This design was run with a modified .lib file in place of the original IHP SG13G2 PDK's. Gate delays, capacitances and power were changed (see the excerpt below), so these are not the results of the original IHP SG13G2. The PDK's .lef, .gds and wire RC files are unchanged.

<file path="config.mk">
export PLATFORM = ihp-sg13g2
export DESIGN_NAME = seq_deser_1b_1to8
export DESIGN_NICKNAME = d
export VERILOG_FILES = /design/src/rtl/seq_deser_pkg.sv /design/src/rtl/seq_deser_slot_ctr.sv /design/src/rtl/seq_deser_1b_1to8.sv
export SDC_FILE = /design/constraint.sdc
export NUM_CORES = 1
export LEC_CHECK = 0
export BUFFER_PORTS_ARGS = -buffer_cell sg13g2_buf_2
export CAP_MARGIN = 10
export CORE_AREA = 17 17 80 83
export DETAILED_ROUTE_END_ITERATION = 6
export DIE_AREA = 0 0 97 100
export LIB_FILES = /design/modified/sg13g2_stdcell_typ_1p20V_25C.lib
export SYNTH_ARGS = -nofsm -noshare
export SYNTH_HDL_FRONTEND = slang
export SYNTH_SLANG_ARGS = --single-unit
</file>
<file path="constraint.sdc">
create_clock -name clk -period 2.25 [get_ports clk]
set_input_delay 0.1125 -clock clk [delete_from_list [all_inputs] [get_ports clk]]
set_output_delay 0.1125 -clock clk [all_outputs]
set_load 0.01 [all_outputs]
</file>
<file path="src/rtl/seq_deser_pkg.sv">
// Shared types and sizing for the 1-bit to 8-slot deserializer.
// Latency: n/a (definitions only).
// Backpressure: n/a.
package seq_deser_pkg;

    localparam int NSLOTS = 8;
    localparam int CNT_W  = 3;

    typedef enum logic {
        RECV = 1'b0,
        SEND = 1'b1
    } state_t;

    // One-hot write enable for the slot addressed by sel.
    function automatic logic [NSLOTS-1:0] slot_decode(input logic [CNT_W-1:0] sel);
        slot_decode      = '0;
        slot_decode[sel] = 1'b1;
    endfunction

endpackage

</file>
<file path="src/rtl/seq_deser_slot_ctr.sv">
// Slot pointer: 3-bit counter with enable, natural wrap 7->0, and last flag.
// Latency: count updates on the clock edge after en; last is combinational from cnt.
// Backpressure: none; holds its value while en is low.
module seq_deser_slot_ctr
    import seq_deser_pkg::*;
(
    input  logic             clk,
    input  logic             reset,
    input  logic             en,
    output logic [CNT_W-1:0] cnt,
    output logic             last
);

    always_ff @(posedge clk or posedge reset) begin
        if (reset) begin
            cnt <= '0;
        end else if (en) begin
            cnt <= cnt + 1'b1;
        end
    end

    assign last = (cnt == CNT_W'(NSLOTS - 1));

endmodule

</file>
<file path="src/rtl/seq_deser_1b_1to8.sv">
// Deserializer: eight accepted bits land in out0..out7, then the group is offered on out_val/out_rdy.
// Latency: slot visible 1 cycle after its transfer; out_val 1 cycle after the 8th transfer.
// Backpressure: in_rdy low while a full group waits; out_rdy low holds the group indefinitely.
module seq_deser_1b_1to8
    import seq_deser_pkg::*;
(
    input  logic clk,
    input  logic reset,
    input  logic in_val,
    output logic in_rdy,
    input  logic in,
    output logic out_val,
    input  logic out_rdy,
    output logic out0,
    output logic out1,
    output logic out2,
    output logic out3,
    output logic out4,
    output logic out5,
    output logic out6,
    output logic out7
);

    state_t             state;
    state_t             next_state;
    logic               in_xfer;
    logic               last;
    logic [CNT_W-1:0]   cnt;
    logic [NSLOTS-1:0]  slot_we;
    logic [NSLOTS-1:0]  slots;

    assign in_xfer = in_val && in_rdy;

    seq_deser_slot_ctr u_slot_ctr (
        .clk   (clk),
        .reset (reset),
        .en    (in_xfer),
        .cnt   (cnt),
        .last  (last)
    );

    always_ff @(posedge clk or posedge reset) begin
        if (reset) begin
            state <= RECV;
        end else begin
            state <= next_state;
        end
    end

    // Handshake outputs depend on state only, so neither ready nor valid
    // ever combinationally follows the opposite side's request.
    always_comb begin
        next_state = state;
        in_rdy     = 1'b0;
        out_val    = 1'b0;
        case (state)
            RECV: begin
                in_rdy = 1'b1;
                if (in_val && last) begin
                    next_state = SEND;
                end
            end
            SEND: begin
                out_val = 1'b1;
                if (out_rdy) begin
                    next_state = RECV;
                end
            end
            default: begin
                next_state = RECV;
            end
        endcase
    end

    assign slot_we = in_xfer ? slot_decode(cnt) : '0;

    // Slots are not cleared between groups; each is simply overwritten in turn.
    always_ff @(posedge clk or posedge reset) begin
        if (reset) begin
            slots <= '0;
        end else begin
            for (int i = 0; i < NSLOTS; i++) begin
                if (slot_we[i]) begin
                    slots[i] <= in;
                end
            end
        end
    end

    assign out0 = slots[0];
    assign out1 = slots[1];
    assign out2 = slots[2];
    assign out3 = slots[3];
    assign out4 = slots[4];
    assign out5 = slots[5];
    assign out6 = slots[6];
    assign out7 = slots[7];

endmodule

</file>
<file path="ihp-sg13g2_excerpts/config.mk">
# Excerpt of ihp-sg13g2/config.mk
# A value set with ?= is a default, which the design's own settings replace.
export DONT_USE_CELLS += \
sg13g2_lgcp_1 \
sg13g2_sighold \
sg13g2_slgcp_1 \
sg13g2_dfrbp_2
export IO_PLACER_V ?= Metal2
export IO_PLACER_H ?= Metal3
export CORE_MARGIN ?= 17.5
export PLACE_DENSITY ?= 0.65
export MIN_ROUTING_LAYER    ?= Metal2
export MAX_ROUTING_LAYER    ?= Metal5
</file>
<file path="ihp-sg13g2_excerpts/tech.lef">
# Excerpt of ihp-sg13g2/lef/sg13g2_tech.lef
LAYER Metal1
  TYPE ROUTING ;
  DIRECTION HORIZONTAL ;
  PITCH 0.42 ;
  WIDTH 0.16 ;
END Metal1
LAYER Metal2
  TYPE ROUTING ;
  DIRECTION VERTICAL ;
  PITCH 0.48 ;
  WIDTH 0.20 ;
END Metal2
LAYER Metal3
  TYPE ROUTING ;
  DIRECTION HORIZONTAL ;
  PITCH 0.42 ;
  WIDTH 0.20 ;
END Metal3
LAYER Metal4
  TYPE ROUTING ;
  DIRECTION VERTICAL ;
  PITCH 0.48 ;
  WIDTH 0.20 ;
END Metal4
LAYER Metal5
  TYPE ROUTING ;
  DIRECTION HORIZONTAL ;
  PITCH 0.42 ;
  WIDTH 0.20 ;
END Metal5
# Excerpt of ihp-sg13g2/lef/sg13g2_stdcell.lef
SITE CoreSite
  CLASS CORE ;
  SIZE 0.48 BY 3.78 ;
END CoreSite
</file>
<file path="ihp-sg13g2_excerpts/setRC.tcl">
# Excerpt of ihp-sg13g2/setRC.tcl
# kohm/um and pF/um, for estimates until the routed wires are extracted.
set_layer_rc -layer Metal2 -resistance 2.53519E-03 -capacitance 1.69121E-04
set_layer_rc -layer Metal3 -resistance 1.54329E-03 -capacitance 1.82832E-04
set_layer_rc -layer Metal4 -resistance 6.31424E-04 -capacitance 1.66454E-04
set_layer_rc -layer Metal5 -resistance 6.84051E-04 -capacitance 8.57431E-05
set_wire_rc -signal -resistance 2.07259E-03 -capacitance 1.73072E-04
set_wire_rc -clock -resistance 2.48603E-03 -capacitance 1.44812E-04
</file>
<file path="ihp-sg13g2_excerpts/modified/cells.lib">
/* Modified .lib (not the original IHP SG13G2 values) */
/* An excerpt, not the whole library; the values are the modified ones that the flow read. Cells:
   for some kinds of gate, the type with the most total area after synthesis. Some cells of the
   worst setup path after synthesis are included. Delay tables are given for some arcs of that path,
   cut to the rows and columns near its slews and loads. Where several tables fit an arc's edges,
   the slowest sets its delay; tables that set no delay on this path are left out. The other tables
   are samples, cut to their first index points. Other cells, attributes and tables are omitted. */
/* /design/modified/sg13g2_stdcell_typ_1p20V_25C.lib (modified) */
library (sg13g2_stdcell_typ_1p20V_25C) {
  delay_model : table_lookup;
  capacitive_load_unit (1,pf);
  leakage_power_unit : "1pW";
  time_unit : "1ns";
  voltage_unit : "1V";
  nom_voltage : 1.2;
  power_lut_template (POWER_7x7ds1) {
    variable_1 : input_transition_time;
    variable_2 : total_output_net_capacitance;
  }
  lu_table_template (TIMING_DELAY_7x7ds1) {
    variable_1 : input_net_transition;
    variable_2 : total_output_net_capacitance;
  }
  power_lut_template (passive_POWER_7x1ds1) {
    variable_1 : input_transition_time;
  }
  cell (sg13g2_dfrbpq_1) {
    area : 48.9888;
    cell_leakage_power : 724.933;
    pin (Q) {
      direction : "output";
      function : "IQ";
      timing () {
        related_pin : "CLK";
        timing_sense : non_unate;
        timing_type : rising_edge;
        cell_fall (TIMING_DELAY_7x7ds1) {
          index_1 ("0.0186, 0.0966, 0.174");
          index_2 ("0.001, 0.0234");
          values ( \
            "0.215999, 0.292765", \
            "0.268652, 0.345594", \
            "0.304048, 0.38095" \
          );
        }
      }
    }
    pin (CLK) {
      direction : "input";
      capacitance : 0.00207726;
      rise_capacitance : 0.00222701;
      fall_capacitance : 0.00190255;
      internal_power () {
        rise_power (passive_POWER_7x1ds1) {
          index_1 ("0.0186, 0.0966");
          values ( \
            "0.0121515, 0.0117266" \
          );
        }
      }
    }
    pin (D) {
      direction : "input";
      capacitance : 0.00106471;
      rise_capacitance : 0.00105715;
      fall_capacitance : 0.00107229;
    }
    pin (RESET_B) {
      direction : "input";
      capacitance : 0.00381499;
      rise_capacitance : 0.00382244;
      fall_capacitance : 0.00380879;
    }
    ff (IQ,IQN) {
      clear : "RESET_B'";
      clocked_on : "CLK";
      next_state : "D";
    }
  }
  cell (sg13g2_inv_1) {
    area : 5.4432;
    cell_leakage_power : 98.285;
    pin (Y) {
      direction : "output";
      function : "!(A)";
      timing () {
        related_pin : "A";
        timing_sense : negative_unate;
        timing_type : combinational;
        cell_rise (TIMING_DELAY_7x7ds1) {
          index_1 ("0.0186, 0.0966, 0.174");
          index_2 ("0.001, 0.0234, 0.039");
          values ( \
            "0.0201534, 0.083199, 0.125574", \
            "0.0390367, 0.124831, 0.168895", \
            "0.0484701, 0.157809, 0.207012" \
          );
        }
      }
    }
    pin (A) {
      direction : "input";
      capacitance : 0.00263805;
      rise_capacitance : 0.00268566;
      fall_capacitance : 0.00259045;
    }
  }
  cell (sg13g2_mux2_1) {
    area : 18.144;
    cell_leakage_power : 613.384;
    pin (X) {
      direction : "output";
      function : "(!S*A0)+(S*A1)";
      timing () {
        related_pin : "S";
        timing_sense : negative_unate;
        timing_type : combinational;
        when : "(A0 * !A1)";
        cell_fall (TIMING_DELAY_7x7ds1) {
          index_1 ("0.0186, 0.0966, 0.174, 0.3294");
          index_2 ("0.001, 0.0234, 0.039");
          values ( \
            "0.173259, 0.255855, 0.301014", \
            "0.21499, 0.297496, 0.342807", \
            "0.241582, 0.323941, 0.369439", \
            "0.279728, 0.362204, 0.407576" \
          );
        }
      }
      internal_power () {
        related_pin : "S";
        rise_power (POWER_7x7ds1) {
          index_1 ("0.0186, 0.0966");
          index_2 ("0.001, 0.0234");
          values ( \
            "0.0171551, 0.0178744", \
            "0.0169825, 0.0176653" \
          );
        }
      }
    }
    pin (A0) {
      direction : "input";
      capacitance : 0.00216883;
      rise_capacitance : 0.00220195;
      fall_capacitance : 0.0021357;
    }
    pin (A1) {
      direction : "input";
      capacitance : 0.00225;
      rise_capacitance : 0.00228298;
      fall_capacitance : 0.00221701;
    }
    pin (S) {
      direction : "input";
      capacitance : 0.00393924;
      rise_capacitance : 0.00397534;
      fall_capacitance : 0.00390314;
    }
  }
  cell (sg13g2_nand3b_1) {
    area : 12.7008;
    pin (Y) {
      direction : "output";
      function : "!(!A_N*B*C)";
      timing () {
        related_pin : "A_N";
        timing_sense : positive_unate;
        timing_type : combinational;
        cell_fall (TIMING_DELAY_7x7ds1) {
          index_1 ("0.0966, 0.174, 0.3294");
          index_2 ("0.001, 0.0234");
          values ( \
            "0.113094, 0.257919", \
            "0.133489, 0.278391", \
            "0.162793, 0.307521" \
          );
        }
      }
    }
    pin (A_N) {
      direction : "input";
      capacitance : 0.00204476;
      rise_capacitance : 0.00207232;
      fall_capacitance : 0.00201718;
    }
    pin (B) {
      direction : "input";
      capacitance : 0.00273524;
      rise_capacitance : 0.00283249;
      fall_capacitance : 0.00263799;
    }
    pin (C) {
      direction : "input";
      capacitance : 0.00275065;
      rise_capacitance : 0.00286226;
      fall_capacitance : 0.00263905;
    }
  }
  cell (sg13g2_nand4_1) {
    area : 10.8864;
    cell_leakage_power : 131.863;
    pin (Y) {
      direction : "output";
      function : "!(A*B*C*D)";
    }
    pin (A) {
      direction : "input";
      capacitance : 0.00264135;
      rise_capacitance : 0.00267027;
      fall_capacitance : 0.00261241;
    }
    pin (B) {
      direction : "input";
      capacitance : 0.00276951;
      rise_capacitance : 0.00285842;
      fall_capacitance : 0.00268059;
    }
    pin (C) {
      direction : "input";
      capacitance : 0.00278674;
      rise_capacitance : 0.00288735;
      fall_capacitance : 0.00268614;
    }
    pin (D) {
      direction : "input";
      capacitance : 0.00275939;
      rise_capacitance : 0.00287157;
      fall_capacitance : 0.00264723;
    }
  }
  cell (sg13g2_nor3_1) {
    area : 9.072;
    cell_leakage_power : 129.314;
    pin (Y) {
      direction : "output";
      function : "!(A+B+C)";
      timing () {
        related_pin : "C";
        timing_sense : negative_unate;
        timing_type : combinational;
        cell_rise (TIMING_DELAY_7x7ds1) {
          index_1 ("0.0186, 0.0966, 0.174");
          index_2 ("0.001, 0.0234");
          values ( \
            "0.0632155, 0.294288", \
            "0.0919172, 0.328118", \
            "0.110857, 0.362994" \
          );
        }
      }
    }
    pin (A) {
      direction : "input";
      capacitance : 0.00243889;
      rise_capacitance : 0.00240581;
      fall_capacitance : 0.00247197;
    }
    pin (B) {
      direction : "input";
      capacitance : 0.00244803;
      rise_capacitance : 0.00244025;
      fall_capacitance : 0.00245582;
    }
    pin (C) {
      direction : "input";
      capacitance : 0.002348;
      rise_capacitance : 0.00241071;
      fall_capacitance : 0.00228529;
    }
  }
  cell (sg13g2_o21ai_1) {
    area : 9.072;
    cell_leakage_power : 173.497;
    pin (Y) {
      direction : "output";
      function : "!((A1+A2)*B1)";
      timing () {
        related_pin : "A1";
        timing_sense : negative_unate;
        timing_type : combinational;
        cell_rise (TIMING_DELAY_7x7ds1) {
          index_1 ("0.0186, 0.0966");
          index_2 ("0.001, 0.0234, 0.039");
          values ( \
            "0.0909044, 0.304133, 0.450138", \
            "0.129674, 0.348204, 0.494594" \
          );
        }
      }
    }
    pin (A1) {
      direction : "input";
      capacitance : 0.00367499;
      rise_capacitance : 0.00377596;
      fall_capacitance : 0.00357402;
    }
    pin (A2) {
      direction : "input";
      capacitance : 0.00364125;
      rise_capacitance : 0.00384502;
      fall_capacitance : 0.00343749;
    }
    pin (B1) {
      direction : "input";
      capacitance : 0.0034985;
      rise_capacitance : 0.00359659;
      fall_capacitance : 0.00340041;
    }
  }
  cell (sg13g2_xnor2_1) {
    area : 14.5152;
    cell_leakage_power : 531.714;
    pin (Y) {
      direction : "output";
      function : "!(A^B)";
      timing () {
        related_pin : "A";
        timing_sense : non_unate;
        timing_type : combinational;
        cell_rise (TIMING_DELAY_7x7ds1) {
          index_1 ("0.0186, 0.0966");
          index_2 ("0.001, 0.0234");
          values ( \
            "0.0614676, 0.210649", \
            "0.0925897, 0.246999" \
          );
        }
      }
      internal_power () {
        related_pin : "B";
        rise_power (POWER_7x7ds1) {
          index_1 ("0.0186, 0.0966, 0.174");
          index_2 ("0.001, 0.0234");
          values ( \
            "0.0149548, 0.0148926", \
            "0.0143208, 0.0146172", \
            "0.0143313, 0.0146434" \
          );
        }
      }
    }
    pin (A) {
      direction : "input";
      capacitance : 0.00444121;
      rise_capacitance : 0.00446743;
      fall_capacitance : 0.00441499;
    }
    pin (B) {
      direction : "input";
      capacitance : 0.00401976;
      rise_capacitance : 0.00403659;
      fall_capacitance : 0.00400294;
    }
  }
}
</file>
(results with the modified .lib)
# == The excerpt's cells in the synthesized netlist ==
# synth_cell_usage
lib_cell,count,total_area_um2
dfrbpq_1,12,587.9
mux2_1,8,145.2
xnor2_1,2,29.0
nor3_1,3,27.2
inv_1,4,21.8
nand4_1,2,21.8
nand3b_1,1,12.7
o21ai_1,1,9.1
types not in the excerpt (5),8,81.6
total,41,936.2

# == Cell delays on the worst setup path before layout ==
# OpenSTA, ideal clock, no wires.
# synth_launch
path_type,register -> register
launch_clock_arrival_ns,0.0000
# synth_arcs
lib_cell,pins,edge_in_out,in_slew_ns,load_pF,cell_delay_ns,t_out_ns
dfrbpq_1,CLK to Q,rise to fall,0.0000,0.0211,0.2723,0.2723
nand3b_1,A_N to Y,fall to fall,0.1010,0.0134,0.1942,0.4665
nor3_1,C to Y,fall to rise,0.1450,0.0040,0.1364,0.6030
mux2_1,S to X,rise to fall,0.1241,0.0011,0.2247,0.8277
# synth_path_end
t_arrival_ns,0.8277
t_required_ns,2.0759
setup_slack_ns,1.2482

(results with the modified .lib)
==> impl_metrics.ini <==
[drt]
postRouteWirelength_um = 1440
firstDrtPassIters = 3
drc = 0
first_iter_violations = 16
vias = 343
avgViaCountPerCell = 5.81
drtAntennaViolNets = 0
avgRoutedWirePerCell_um = 24.3

[setup_path]
path_cells = nand3b_1 > nor3_1 > mux2_1
startpoint_type = register
required_ns = 2.31
worstSetupStartpoint = u_slot_ctr.cnt[0]$_DFFE_PP0P_
critical_path_class = register to register
worst-path-max-fanout = 6
crit_path_end_kind = register
crit_slowest_cell = dfrbpq_1
rr_startpoint = u_slot_ctr.cnt[0]$_DFFE_PP0P_
cpPeakStageDelay_ns = 0.33
cp.arrival_ns = 1.18

[clock_network]
hold_buffers = 0
cts.sinks = 12
numCtsBuffers = 3
cts_setup_buffers = 0
root_buffer = buf_2
post_cts_resized = 0
cts_tree = built
path_clk_slew_ns = 0.07
clk_latency_ns = 0.21
cts_buffer_depth = 2
htreeDepth = 1

[power]
power.density_mw_per_mm2 = 763
p_int_w = 0.000683
p_sw_share_pct = 18.4
pwr-share-seq_pct = 62.2
power.switching_w = 0.000154
p_clk_share_pct = 7.8
combinationalPowerShare_pct = 30.0
ir_drop_uv = 1460
p_leak_nw = 370

[placement]
dp.cells = 56
globalplace.congestion = 0.490
io_buffers = 14
pre_cts_slack_ns = 1.16
hpwl_um = 1180

[die]
num_rows = 16
die_w_um = 97
initial_core_util_pct = 24.8
die_h_um = 100
pin_count = 15
core-area_mm2 = 0.00377
dieArea_mm2 = 0.00970
tapCellCount = 0

[sta]
fin_worst_skew_ns = 0.000798
rsz0062_at_grt = no
fmax_mhz = 896
max_slew_margin_pct = 91.6
setup_viol_count_final = 0
fin_crit_ns = 1.12
drv_fanout = 0
tns_ns = 0
fin_ws_ns = 1.13
slew_violations = 0
hold_viol = 0
finalCritPeriodShare_pct = 49.6
worst_pin_slew_ns = 0.209

[final_layout]
syn_to_final_growth_pct = 17.2
multi_input_area_um2 = 327
final_nets = 66
seq_area_um2 = 588
fin_cells = 59
finish.utilization_pct = 29.1
drive_gt1_share_pct = 30.5
fillers = 266
antenna_cells = 0

[logic_synthesis]
syn_area_um2 = 936
syn_avg_cell_area_um2 = 22.8
yosysWarnings = 1
ys_seq_area_share_pct = 62.8
synthCells = 41
synth_top_area_share_pct = 62.8
synth_largest_area_cell = dfrbpq_1
synthTopCellsByArea = dfrbpq_1, mux2_1, xnor2_1
ys_types = 13
syn_nets = 46
synth_seq_cells = 12

[worst_hold_path]
holdCritStartpoint = out_rdy
min_path_type = primary input to register

[global_route]
grt_overflow = 0
grt_pass1_wl_um = 2400
grt_pass1_vias = 385
track_usage_pct = 2.35
grt_max_degree = 9
antenna_found_initial = 0

[outcome]
status = finished, final reports clean

[job]
cap_violations = 0
==> worst paths after layout <==
path                                                 end  slack [ns]  depth (start not counted)
setup / recovery                    slots[1]$_DFFE_PP0P_        1.13                          3
min in group asynchronous  u_slot_ctr.cnt[0]$_DFFE_PP0P_        0.26                          2
max in group asynchronous           slots[4]$_DFFE_PP0P_        1.67                          3
hold reg to reg                     slots[1]$_DFFE_PP0P_        0.44                          1
setup reg to reg                    slots[1]$_DFFE_PP0P_        1.13                          3
hold / removal                           state$_DFF_PP0_        0.07                          2
==> power by group through the flow <==
stage | Sequential (W) | Clock (W) | Combinational, W
after floorplan | 0.000535 | 0 | 0.000152
after detailed placement | 0.000533 | 0 | 0.000256
final | 0.000521 | 0.0000656 | 0.000251
after global routing | 0.000533 | 0.0000760 | 0.000274
after CTS | 0.000525 | 0.0000683 | 0.000257
after global placement | 0.000528 | 0 | 0.000254
==> cell families after synthesis <==
family / synth area share, %
muxes: 15.5
buffers and inverters: 2.33
xor gates and xnor gates: 4.65
DFF: 62.8
AOI/OAI and AO/OA: 0.969
and+or+nand+nor: 13.8
==> sequential cells by signal, indices dropped and copies added (netlist names) <==
signal          count
state               1
slots               8
u_slot_ctr.cnt      3
==> cells in the mapped netlist <==
library cell  count
nor3_1            3
nor4_1            2
nand2b_1          2
xor2_1            1
nand4_1           2
xnor2_1           2
dfrbpq_1         12
o21ai_1           1
inv_1             4
mux2_1            8
nor2b_2           1
nand3b_1          1
nor2_1            2
==> metrics by stage <==
stage	hold WS, ns	power [W]	instance area, µm²
after floorplan	0.214	0.000686	936
after global placement	0.300	0.000782	1070
after detailed placement	0.301	0.000789	1070
after CTS	0.0600	0.000850	1100
after global routing	0.0665	0.000883	1100
final	0.0692	0.000838	1100
==> cells in the final DEF, fill, tap and decap left out <==
cell type  count
buf_1          1
nor2_1         2
nand4_1        2
xnor2_1        2
o21ai_1        1
nor3_1         3
nand2b_1       2
nor2b_2        1
inv_1          4
nand3b_1       1
buf_2         17
xor2_1         1
dfrbpq_1      12
nor4_1         2
mux2_1         8
==> worst max-delay path, delay by kind of cell (launching register included) <==
family,cells,cell delay [ns]
and+or+nand+nor,2,0.40
muxes,1,0.23
DFF,1,0.33
==> layer usage <==
layer   up-vias  wire [µm]  GRT usage, %
Metal1      191          -             -
Metal2      150        699          5.17
Metal3        2        733          4.33
Metal4        0          3             0
Metal5        -          0             0
==> area by class of cell <==
| type | instances | share of cell area, % |
|---|---|---|
| Clock buffer | 3 | 2.48 |
| Inverter | 4 | 1.98 |
| Multi-Input combinational cell | 25 | 29.8 |
| Sequential cell | 12 | 53.6 |
| Timing Repair Buffer | 15 | 12.2 |
No activity file was read; power rests on OpenSTA's default activity.
